===== config.mk =====
export PLATFORM = asap7
export DESIGN_NAME = node_task_scheduler_flat
export DESIGN_NICKNAME = d
export VERILOG_FILES = /design/src/rtl/node_task_scheduler_pkg.sv /design/src/rtl/node_task_scheduler_if.sv /design/src/rtl/node_task_scheduler_prio_select.sv /design/src/rtl/node_task_scheduler.sv /design/src/flat_wrapper.sv
export SDC_FILE = /design/constraint.sdc
export NUM_CORES = 1
export LEC_CHECK = 0
export BUFFER_PORTS_ARGS = -buffer_cell BUFx2_ASAP7_75t_R
export CORE_MARGIN = 1
export CORE_UTILIZATION = 35
export CORNER = BC
export CTS_CLUSTER_DIAMETER = 20
export DETAILED_ROUTE_END_ITERATION = 10
export SYNTH_ARGS = -nofsm -noshare
export SYNTH_HDL_FRONTEND = slang
export SYNTH_SLANG_ARGS = --single-unit

===== constraint.sdc =====
# times in ps, capacitances in fF
create_clock -name CLK -period 420 [get_ports CLK]
set_input_delay 63 -clock CLK [delete_from_list [all_inputs] [get_ports CLK]]
set_output_delay 63 -clock CLK [all_outputs]
set_load 1 [all_outputs]

===== src/rtl/node_task_scheduler_pkg.sv =====
// Shared opcodes, FSM state encoding and op-word builder for the node scheduler.
package sched_pkg;

  localparam logic [3:0] OP_READY    = 4'h1;
  localparam logic [3:0] OP_SUSPEND  = 4'h2;
  localparam logic [3:0] OP_EXECUTE  = 4'h7;
  localparam logic [3:0] OP_KILL_ALL = 4'hC;

  typedef enum logic [2:0] {
    ST_IDLE,
    ST_SELECT,
    ST_ISSUE,
    ST_RUN,
    ST_SUSP,
    ST_REQUEUE,
    ST_KILL,
    ST_HALT
  } sched_state_e;

  // Op word layout: {4'h0, id, opcode, arg}; arg is always zero.
  function automatic logic [15:0] mk_op(input logic [3:0] id, input logic [3:0] opcode);
    return {4'h0, id, opcode, 4'h0};
  endfunction

endpackage


===== src/rtl/node_task_scheduler_if.sv =====
// Bundle between the task array / controller (master) and the scheduler (slave).
interface node_task_scheduler_if #(
  parameter int unsigned N_TASKS = 4,
  parameter int unsigned CNT_W   = 16
);
  logic                   en;
  logic [8*N_TASKS-1:0]   entries;
  logic                   task_done;
  logic                   kill_req;
  logic [15:0]            op_out;
  logic                   op_valid;
  logic                   busy;
  logic [3:0]             cur_id;
  logic                   halted;
  logic [CNT_W-1:0]       done_cnt;
  logic [CNT_W-1:0]       preempt_cnt;

  modport master (
    output en, entries, task_done, kill_req,
    input  op_out, op_valid, busy, cur_id, halted, done_cnt, preempt_cnt
  );

  modport slave (
    input  en, entries, task_done, kill_req,
    output op_out, op_valid, busy, cur_id, halted, done_cnt, preempt_cnt
  );
endinterface


===== src/rtl/node_task_scheduler_prio_select.sv =====
// Combinational argmax over sorter entries; equal priorities resolve to the lowest slot.
module sched_prio_select
  import sched_pkg::*;
#(
  parameter int unsigned N_TASKS = 4
) (
  input  logic [8*N_TASKS-1:0] i_entries,
  output logic                 o_any_valid,
  output logic [3:0]           o_win_slot
);

  logic [3:0] w_best;

  // Strict '>' keeps the earlier (lower) slot on ties.
  always_comb begin
    o_any_valid = 1'b0;
    o_win_slot  = '0;
    w_best      = '0;
    for (int unsigned i = 0; i < N_TASKS; i++) begin
      if ((i_entries[8*i +: 8] != 8'h00) &&
          (!o_any_valid || (i_entries[8*i+4 +: 4] > w_best))) begin
        o_any_valid = 1'b1;
        o_win_slot  = 4'(i);
        w_best      = i_entries[8*i+4 +: 4];
      end
    end
  end

endmodule


===== src/rtl/node_task_scheduler.sv =====
// Per-node task scheduler: selects the highest-priority Ready task, issues Execute,
// enforces a time quantum with Suspend/Ready preemption, and sequences a global kill.
module node_task_scheduler
  import sched_pkg::*;
#(
  parameter int unsigned N_TASKS = 4,
  parameter int unsigned QUANTUM = 16,
  parameter int unsigned CNT_W   = 16
) (
  input logic                CLK,
  input logic                RST,
  node_task_scheduler_if.slave bus
);

  localparam int unsigned    QW     = (QUANTUM > 2) ? $clog2(QUANTUM) : 1;
  localparam logic [QW-1:0]  Q_LOAD = QW'(QUANTUM - 1);

  sched_state_e         r_state, w_state_nxt;
  logic [8*N_TASKS-1:0] r_snap;
  logic [QW-1:0]        r_q, w_q_nxt;
  logic [3:0]           r_kid, w_kid_nxt;
  logic [3:0]           r_cur, w_cur_nxt;
  logic [15:0]          r_op, w_op_nxt;
  logic                 r_valid, w_valid_nxt;
  logic                 r_busy, r_halted;
  logic [CNT_W-1:0]     r_done_cnt, r_pre_cnt;
  logic                 w_done_inc, w_pre_inc;
  logic                 w_any;
  logic [3:0]           w_slot, w_win_id;

  sched_prio_select #(.N_TASKS(N_TASKS)) u_sel (
    .i_entries  (r_snap),
    .o_any_valid(w_any),
    .o_win_slot (w_slot)
  );

  assign w_win_id = w_slot + 4'd1;

  // Next-state and next-output decode. Ops are computed for the state being entered
  // so they appear registered during that state's single cycle. The quantum counter
  // is loaded on entry to ISSUE, which makes Suspend land QUANTUM cycles after Execute.
  always_comb begin
    w_state_nxt = r_state;
    w_op_nxt    = '0;
    w_valid_nxt = 1'b0;
    w_cur_nxt   = r_cur;
    w_kid_nxt   = r_kid;
    w_q_nxt     = (r_q != '0) ? r_q - QW'(1) : r_q;
    w_done_inc  = 1'b0;
    w_pre_inc   = 1'b0;
    unique case (r_state)
      ST_IDLE: begin
        if (bus.kill_req) begin
          w_state_nxt = ST_KILL;
          w_kid_nxt   = 4'd1;
          w_op_nxt    = mk_op(4'd1, OP_KILL_ALL);
          w_valid_nxt = 1'b1;
        end else if (bus.en && (bus.entries != '0)) begin
          w_state_nxt = ST_SELECT;
        end
      end
      ST_SELECT: begin
        if (w_any) begin
          w_state_nxt = ST_ISSUE;
          w_cur_nxt   = w_win_id;
          w_op_nxt    = mk_op(w_win_id, OP_EXECUTE);
          w_valid_nxt = 1'b1;
          w_q_nxt     = Q_LOAD;
        end else begin
          w_state_nxt = ST_IDLE;
          w_cur_nxt   = '0;
        end
      end
      ST_ISSUE: w_state_nxt = ST_RUN;
      ST_RUN: begin
        if (bus.kill_req) begin
          w_state_nxt = ST_KILL;
          w_kid_nxt   = 4'd1;
          w_op_nxt    = mk_op(4'd1, OP_KILL_ALL);
          w_valid_nxt = 1'b1;
        end else if (bus.task_done) begin
          w_state_nxt = ST_IDLE;
          w_cur_nxt   = '0;
          w_done_inc  = 1'b1;
        end else if (r_q == '0) begin
          w_state_nxt = ST_SUSP;
          w_op_nxt    = mk_op(r_cur, OP_SUSPEND);
          w_valid_nxt = 1'b1;
          w_pre_inc   = 1'b1;
        end
      end
      ST_SUSP: begin
        w_state_nxt = ST_REQUEUE;
        w_op_nxt    = mk_op(r_cur, OP_READY);
        w_valid_nxt = 1'b1;
      end
      ST_REQUEUE: begin
        w_state_nxt = ST_IDLE;
        w_cur_nxt   = '0;
      end
      ST_KILL: begin
        if (r_kid == 4'(N_TASKS)) begin
          w_state_nxt = ST_HALT;
          w_cur_nxt   = '0;
        end else begin
          w_kid_nxt   = r_kid + 4'd1;
          w_op_nxt    = mk_op(r_kid + 4'd1, OP_KILL_ALL);
          w_valid_nxt = 1'b1;
        end
      end
      ST_HALT: w_cur_nxt = '0;
      default: w_state_nxt = ST_IDLE;
    endcase
  end

  // State, snapshot and registered outputs.
  always_ff @(posedge CLK) begin
    if (RST) begin
      r_state  <= ST_IDLE;
      r_snap   <= '0;
      r_q      <= '0;
      r_kid    <= '0;
      r_cur    <= '0;
      r_op     <= '0;
      r_valid  <= 1'b0;
      r_busy   <= 1'b0;
      r_halted <= 1'b0;
    end else begin
      r_state  <= w_state_nxt;
      if (r_state == ST_IDLE) r_snap <= bus.entries;
      r_q      <= w_q_nxt;
      r_kid    <= w_kid_nxt;
      r_cur    <= w_cur_nxt;
      r_op     <= w_op_nxt;
      r_valid  <= w_valid_nxt;
      r_busy   <= (w_state_nxt != ST_IDLE) && (w_state_nxt != ST_HALT);
      r_halted <= (w_state_nxt == ST_HALT);
    end
  end

  // Statistics counters, wrapping.
  always_ff @(posedge CLK) begin
    if (RST) begin
      r_done_cnt <= '0;
      r_pre_cnt  <= '0;
    end else begin
      if (w_done_inc) r_done_cnt <= r_done_cnt + CNT_W'(1);
      if (w_pre_inc)  r_pre_cnt  <= r_pre_cnt + CNT_W'(1);
    end
  end

  assign bus.op_out      = r_op;
  assign bus.op_valid    = r_valid;
  assign bus.busy        = r_busy;
  assign bus.cur_id      = r_cur;
  assign bus.halted      = r_halted;
  assign bus.done_cnt    = r_done_cnt;
  assign bus.preempt_cnt = r_pre_cnt;

endmodule


===== src/flat_wrapper.sv =====
// flat-port wrapper written by rule: the top's interface ports become plain ports
module node_task_scheduler_flat import sched_pkg::*;
#(
  parameter int unsigned N_TASKS = 4,
  parameter int unsigned QUANTUM = 16,
  parameter int unsigned CNT_W   = 16
)
  (CLK, RST, bus_en, bus_entries, bus_task_done, bus_kill_req, bus_op_out, bus_op_valid, bus_busy, bus_cur_id, bus_halted, bus_done_cnt, bus_preempt_cnt);
  node_task_scheduler_if #(.N_TASKS(N_TASKS), .CNT_W(CNT_W)) bus_i ();
  input logic CLK;
  input logic RST;
  input wire logic [$bits(bus_i.en)-1:0] bus_en;
  input wire logic [$bits(bus_i.entries)-1:0] bus_entries;
  input wire logic [$bits(bus_i.task_done)-1:0] bus_task_done;
  input wire logic [$bits(bus_i.kill_req)-1:0] bus_kill_req;
  output wire logic [$bits(bus_i.op_out)-1:0] bus_op_out;
  output wire logic [$bits(bus_i.op_valid)-1:0] bus_op_valid;
  output wire logic [$bits(bus_i.busy)-1:0] bus_busy;
  output wire logic [$bits(bus_i.cur_id)-1:0] bus_cur_id;
  output wire logic [$bits(bus_i.halted)-1:0] bus_halted;
  output wire logic [$bits(bus_i.done_cnt)-1:0] bus_done_cnt;
  output wire logic [$bits(bus_i.preempt_cnt)-1:0] bus_preempt_cnt;
  assign bus_i.en = bus_en;
  assign bus_i.entries = bus_entries;
  assign bus_i.task_done = bus_task_done;
  assign bus_i.kill_req = bus_kill_req;
  assign bus_op_out = bus_i.op_out;
  assign bus_op_valid = bus_i.op_valid;
  assign bus_busy = bus_i.busy;
  assign bus_cur_id = bus_i.cur_id;
  assign bus_halted = bus_i.halted;
  assign bus_done_cnt = bus_i.done_cnt;
  assign bus_preempt_cnt = bus_i.preempt_cnt;
  node_task_scheduler #(.N_TASKS(N_TASKS), .QUANTUM(QUANTUM), .CNT_W(CNT_W)) u_core (.CLK(CLK), .RST(RST), .bus(bus_i));
endmodule

# Word level (Yosys, flattened, before mapping)
# Cells that the tools add are included.
[op_classes]
n_addsub = 5
n_lt_le_gt_ge = 3
n_eq_ne = 15
n_mux = 48
n_reduce_logical = 26
[ops]
columns = ["cell", "count"]
rows = [
  ["$pmux W16 S5", 1],
  ["$mux W4", 14],
  ["$mux W12", 3],
  ["$add A16 B1 Y16 const B", 2],
  ["$mux W16", 2],
  ["$reduce_bool A32 Y1", 1],
  ["$reduce_bool A8 Y1", 4],
  ["$pmux W3 S7", 1],
  ["$mux W3", 6],
  ["$mux W1", 16],
  ["$pmux W4 S4", 1],
  ["$eq A3 B3 Y1 const B", 5],
  ["$gt A4 B4 Y1", 3],
  ["$mux W9", 1],
  ["$add A4 B1 Y4 const B", 2],
  ["$pmux W4 S2", 1],
  ["$reduce_bool A4 Y1", 2],
  ["$eq A3 B2 Y1 const B", 2],
  ["$ne A2 B2 Y1 const B", 3],
  ["$logic_and A1 B1 Y1", 5],
  ["$pmux W1 S5", 1],
  ["$eq A4 B3 Y1 const B", 1],
  ["$logic_not A4 Y1", 1],
  ["$ne A2 B1 Y1 const B", 2],
  ["other kinds (12)", 17],
]
[totals]
ff_bits = 98
wordCells = 108

# Depth between registers and ports, before layout
[logic_depth]
ltp_word = 18
ltp_mapped = 13

# Cells and area by module
# A second synthesis with hierarchy kept.
[unflattened]
cells_unflattened = 570
hier_area_um2 = 69.124
[by_module_without_submodules]
columns = ["module", "instances", "cells_each", "area_per_inst_um2", "seq_area_each_um2"]
rows = [
  ["node_task_scheduler", 1, 492, 61.105, 26.244],
  ["sched_prio_select", 1, 78, 8.019, 0.000],
]

# Least setup slack after synthesis
# OpenSTA, ideal clock, no wires.
[synth_path]
path_type = "input to register"
start = "input bus_task_done"
end = "register u_core.r_done_cnt[15], in the netlist u_core.bus.done_cnt[15]"
arrival_ps = 344.4
required_time_ps = 405.0
setup_slack_ps = 60.6
stages = 11
cell_sequence = "INVx1 OR5x1 OR4x1 OR3x1 OR3x1 OR3x1 OR3x1 OR3x1 OR3x1 XNOR2x1 AND2x2"
[synth_via]
elab_chain_len = 3
[synth_lines]
columns = ["element", "line", "source"]
rows = [
  ["from (decl)", "flat_wrapper.sv:14", "input wire logic [$bits(bus_i.task_done)-1:0] bus_task_done;"],
  ["$mux W1", "node_task_scheduler.sv:81", "end else if (bus.task_done) begin"],
  ["$mux W1", "node_task_scheduler.sv:76", "if (bus.kill_req) begin"],
  ["$mux W1", "node_task_scheduler.sv:51", "unique case (r_state)"],
  ["to (signal assigned)", "node_task_scheduler.sv:147", "if (w_done_inc) r_done_cnt <= r_done_cnt + CNT_W'(1);"],
  ["to (decl)", "node_task_scheduler.sv:26", "logic [CNT_W-1:0] r_done_cnt, r_pre_cnt;"],
]
# No other way between the ends.
# A chain may end at the register's enable or synchronous reset.

# Final worst setup path
[layout_path]
start = "register u_core.r_state[2]"
end = "register u_core.r_pre_cnt[15], in the netlist u_core.bus.preempt_cnt[15]"
[layout_via]
elab_chain_len = 2
[layout_lines]
columns = ["element", "line", "source"]
rows = [
  ["from (decl)", "node_task_scheduler.sv:18", "sched_state_e r_state, w_state_nxt;"],
  ["from (signal assigned)", "node_task_scheduler.sv:129", "r_state <= w_state_nxt;"],
  ["$eq A3 B2 Y1", "node_task_scheduler.sv:51", ""],
  ["$mux W1", "node_task_scheduler.sv:51", ""],
  ["to (signal assigned)", "node_task_scheduler.sv:148", "if (w_pre_inc) r_pre_cnt <= r_pre_cnt + CNT_W'(1);"],
  ["to (decl)", "node_task_scheduler.sv:26", ""],
]
# No other way between the ends.

==> key figures <==
Pwr
  – Power Density: 16900 nW/µm²
  – Leakage: 0.0456 µW
  – Max IR drop VDD: 4260 µV

Worst setup path
  – CP Capture Type: flip-flop
  – Critical R2R Launch: u_core.r_state[2]$_SDFF_PP0_
  – Critical path data required time: 462 ps
  – CP Max Fanout: 7
  – CP arrival: 415 ps
  – Flop2flop setup slack: about 47 ps
  – Worst setup path class: flip-flop to flip-flop
  – Reg-to-Reg End: u_core.bus.preempt_cnt[15]$_SDFFE_PP0P_
  – Cells on worst reg2reg path: 11
  – Startpoint types: flip-flop

Finish
  – Area Overhead vs Synth: 15.6%
  – Share of post-route cells with drive strength above 1: a little over a third
  – N_diodes: 0
  – Final Net Count: roughly 620
  – # fillers: 921
  – Final core utilization: 41.7%

Logic synthesis
  – Cells after Synth: about 510
  – Netlist cell types: 38
  – Largest area contributor in the netlist: DFFHQNx1
  – Synth top area share: between 40% and 50%
  – Total of warnings raised by yosys: 1
  – Post-synthesis instance area: 64.4 µm²
  – Average cell area after synthesis: 0.127 µm²
  – Top cells by area, synth: DFFHQNx1, NAND2x1, OA211x2, INVx1, AND3x1
  – FF+latch count, synth: just under 90
  – Sequential fraction of the synthesis area: 40.3%

Floorplan
  – I/O pin count: 92
  – Die Y: 15.6 µm
  – Row cnt: 49
  – Die area: about 240 µm²
  – Core Box Area: 179 µm²
  – Starting density of the core: 36.1%
  – Die width: about 16 µm

Clocking
  – CTS buffer count: 9
  – Total clock sinks: 89
  – CTS resizes: 0
  – CTS H-tree lvls: 3
  – Setup bufs post-CTS: 0
  – CTS hold repair buffers: 0
  – CTS max path bufs: 2
  – CTS tree: done
  – Clock slew at reported path FFs: 23 ps
  – Clock Latency Late Sink: 50 ps
  – Root Buffer: BUFx4

Drt
  – Routed wl M3: roughly 570 µm
  – Antenna viol nets, final: 0
  – # DRC: 0
  – DR WL M4: 101 µm
  – Total Routed Length: about 1200 µm
  – M2 WL: 510 µm
  – Vias: 4526
  – First-pass DRT Iterations: 4
  – Initial DRC count: between 60 and 70
  – WL/cell: 1.79 µm
  – Vias per cell: 6.59

Global route
  – Global-route wire length before repair: 1990 µm
  – Largest net degree at the start of global routing: 47
  – Overflow after GRT: 0
  – Gr usage total: approximately 6.3%
  – Vias in the first global route: 4300

Placed design
  – Post-DP HPWL: 957 µm
  – GPL Wtd Cong: ~0.56
  – Port bufs: a little over 80

Timing
  – Worst Clk Skew: 4.12 ps
  – Slew @ Worst Pin: 101 ps
  – Fmax: 2680 MHz
  – Max Slew Vio Count: 0
  – Minimum clock period after layout: between 300 and 400 ps
  – Setup violations, final: 0
  – Number of failing hold endpoints at the final stage: 0
  – Fin crit share: approximately nine tenths
  – Total negative slack: 0 ps
  – Setup repair after global routing missed its margin: no
  – Max transition margin: 68.4%

Hold path
  – Worst hold start: bus_entries[22]
  – Worst min path class: primary input to flip-flop
  – Hold path depth: 2
  – Worst Hold End: u_core.r_snap[22]$_SDFFE_PP0P_

Run
  – Maxcap violations: 0

Status
  – Outcome: finished clean
## synthesized netlist by cell type, drive strengths merged
| library cell | count |
|---|---|
| INV | 76 |
| NOR2 | 11 |
| AO32 | 4 |
| MAJ | 1 |
| AND2 | 22 |
| OA31 | 2 |
| OR5 | 6 |
| OR2 | 10 |
| AOI22 | 2 |
| OA211 | 38 |
| BUF | 29 |
| AND5 | 6 |
| TIELO | 1 |
| NOR3 | 1 |
| OAI21 | 16 |
| OA22 | 1 |
| OR4 | 11 |
| OA222 | 1 |
| XNOR2 | 12 |
| AND3 | 26 |
| AO21 | 19 |
| NAND3 | 1 |
| AO22 | 5 |
| AND4 | 11 |
| XOR2 | 1 |
| OA21 | 20 |
| AOI221 | 1 |
| NAND2 | 52 |
| AOI21 | 5 |
| AO211 | 2 |
| AOI211 | 2 |
| DFFHQN | 89 |
| AO31 | 1 |
| AO221 | 1 |
| OR3 | 23 |
## placed cells by master (no fill, tap or decap), types with 16 or more instances in the layout
cell type,instances
DFFHQNx1,89
OR3x1,22
BUFx2,83
OA211x2,38
AND3x1,26
AO21x1,19
NAND2x1,52
OA21x2,20
OAI21x1,16
AND2x2,22
INVx1,75
## registers in the layout (all words and copies together) (netlist names)
signal                  count
u_core.bus.op_out           8
u_core.r_state              3
u_core.r_snap              32
u_core.bus.op_valid         1
u_core.bus.busy             1
u_core.r_q                  4
u_core.r_kid                4
u_core.bus.preempt_cnt     16
u_core.bus.cur_id           3
u_core.bus.done_cnt        16
u_core.bus.halted           1
## power by group
part	switching, µW	internal, µW
clock network	125	126
logic	269	255
registers	60.6	420
total	454	801
## critical path: stages, from the launching register on
cell	delay [ps]
DFFHQNx1	58
INVx3	13
OR3x1	28
OR4x2	41
OR4x1	35
OR4x1	28
OR3x1	29
OR3x1	31
OR3x1	30
OR4x1	35
OR3x1	24
NAND2x1	8
## how the worst max path moves through the flow
| stage | start | end | slack [ps] | cells past startpoint |
|---|---|---|---|---|
| after floorplan | bus_task_done | u_core.bus.done_cnt[15]$_SDFFE_PP0P_ | 61 | 11 |
| final | u_core.r_state[2]$_SDFF_PP0_ | u_core.bus.preempt_cnt[15]$_SDFFE_PP0P_ | 47 | 11 |
| after global routing | u_core.r_state[2]$_SDFF_PP0_ | u_core.bus.preempt_cnt[15]$_SDFFE_PP0P_ | 37 | 11 |
| after global placement | bus_task_done | u_core.bus.done_cnt[15]$_SDFFE_PP0P_ | 35 | 12 |
| after detailed placement | bus_task_done | u_core.bus.done_cnt[15]$_SDFFE_PP0P_ | 30 | 12 |
| after CTS | u_core.r_state[2]$_SDFF_PP0_ | u_core.bus.preempt_cnt[15]$_SDFFE_PP0P_ | 49 | 11 |
## through the flow
stage	std cells	cell area, µm²	setup slack, ps	hold WS, ps	power (µW)
6_report	687	74.5	46.7	31.9	1260
5_1_grt	687	74.5	37.4	28.4	1300
3_5_place_dp	671	71.8	30.2	46.2	1020
4_1_cts	687	74.5	48.5	30.3	1260
3_3_place_gp	671	71.8	35.3	46.9	1010
2_1_floorplan	517	64.8	60.6	44.7	957
## cell families after synthesis
family / Yosys count / synth area share, %
other: 1 / 0.0679
AO/OA/AOI/OAI: 120 / 22.0
adder cells (fa/ha/maj): 1 / 0.204
XOR/XNOR: 13 / 3.26
buffers and inverters: 105 / 8.49
AND/OR/NAND/NOR: 180 / 25.7
flip-flops: 89 / 40.3
## layer usage
layer	up-vias	track usage [%]	share of wire, %
M1	1883	-	-
M2	2355	13.9	41
M3	234	12.1	46
M4	54	2.49	8.2
M5	0	2.17	3.7
M6	0	0	0
M7	-	0	0
## layout make-up
class	instances	area, µm²	area share, %
Clock buffer	12	1.87	2.51
Timing Repair Buffer	85	6.24	8.38
Inverter	76	3.35	4.50
Clock inverter	4	0.846	1.14
Tie cell	9	0.394	0.528
Multi-Input combinational cell	314	33.0	44.3
Sequential cell	89	26.0	34.8
Tap cell	98	2.86	3.84
Power figures use the tool's default switching activity.
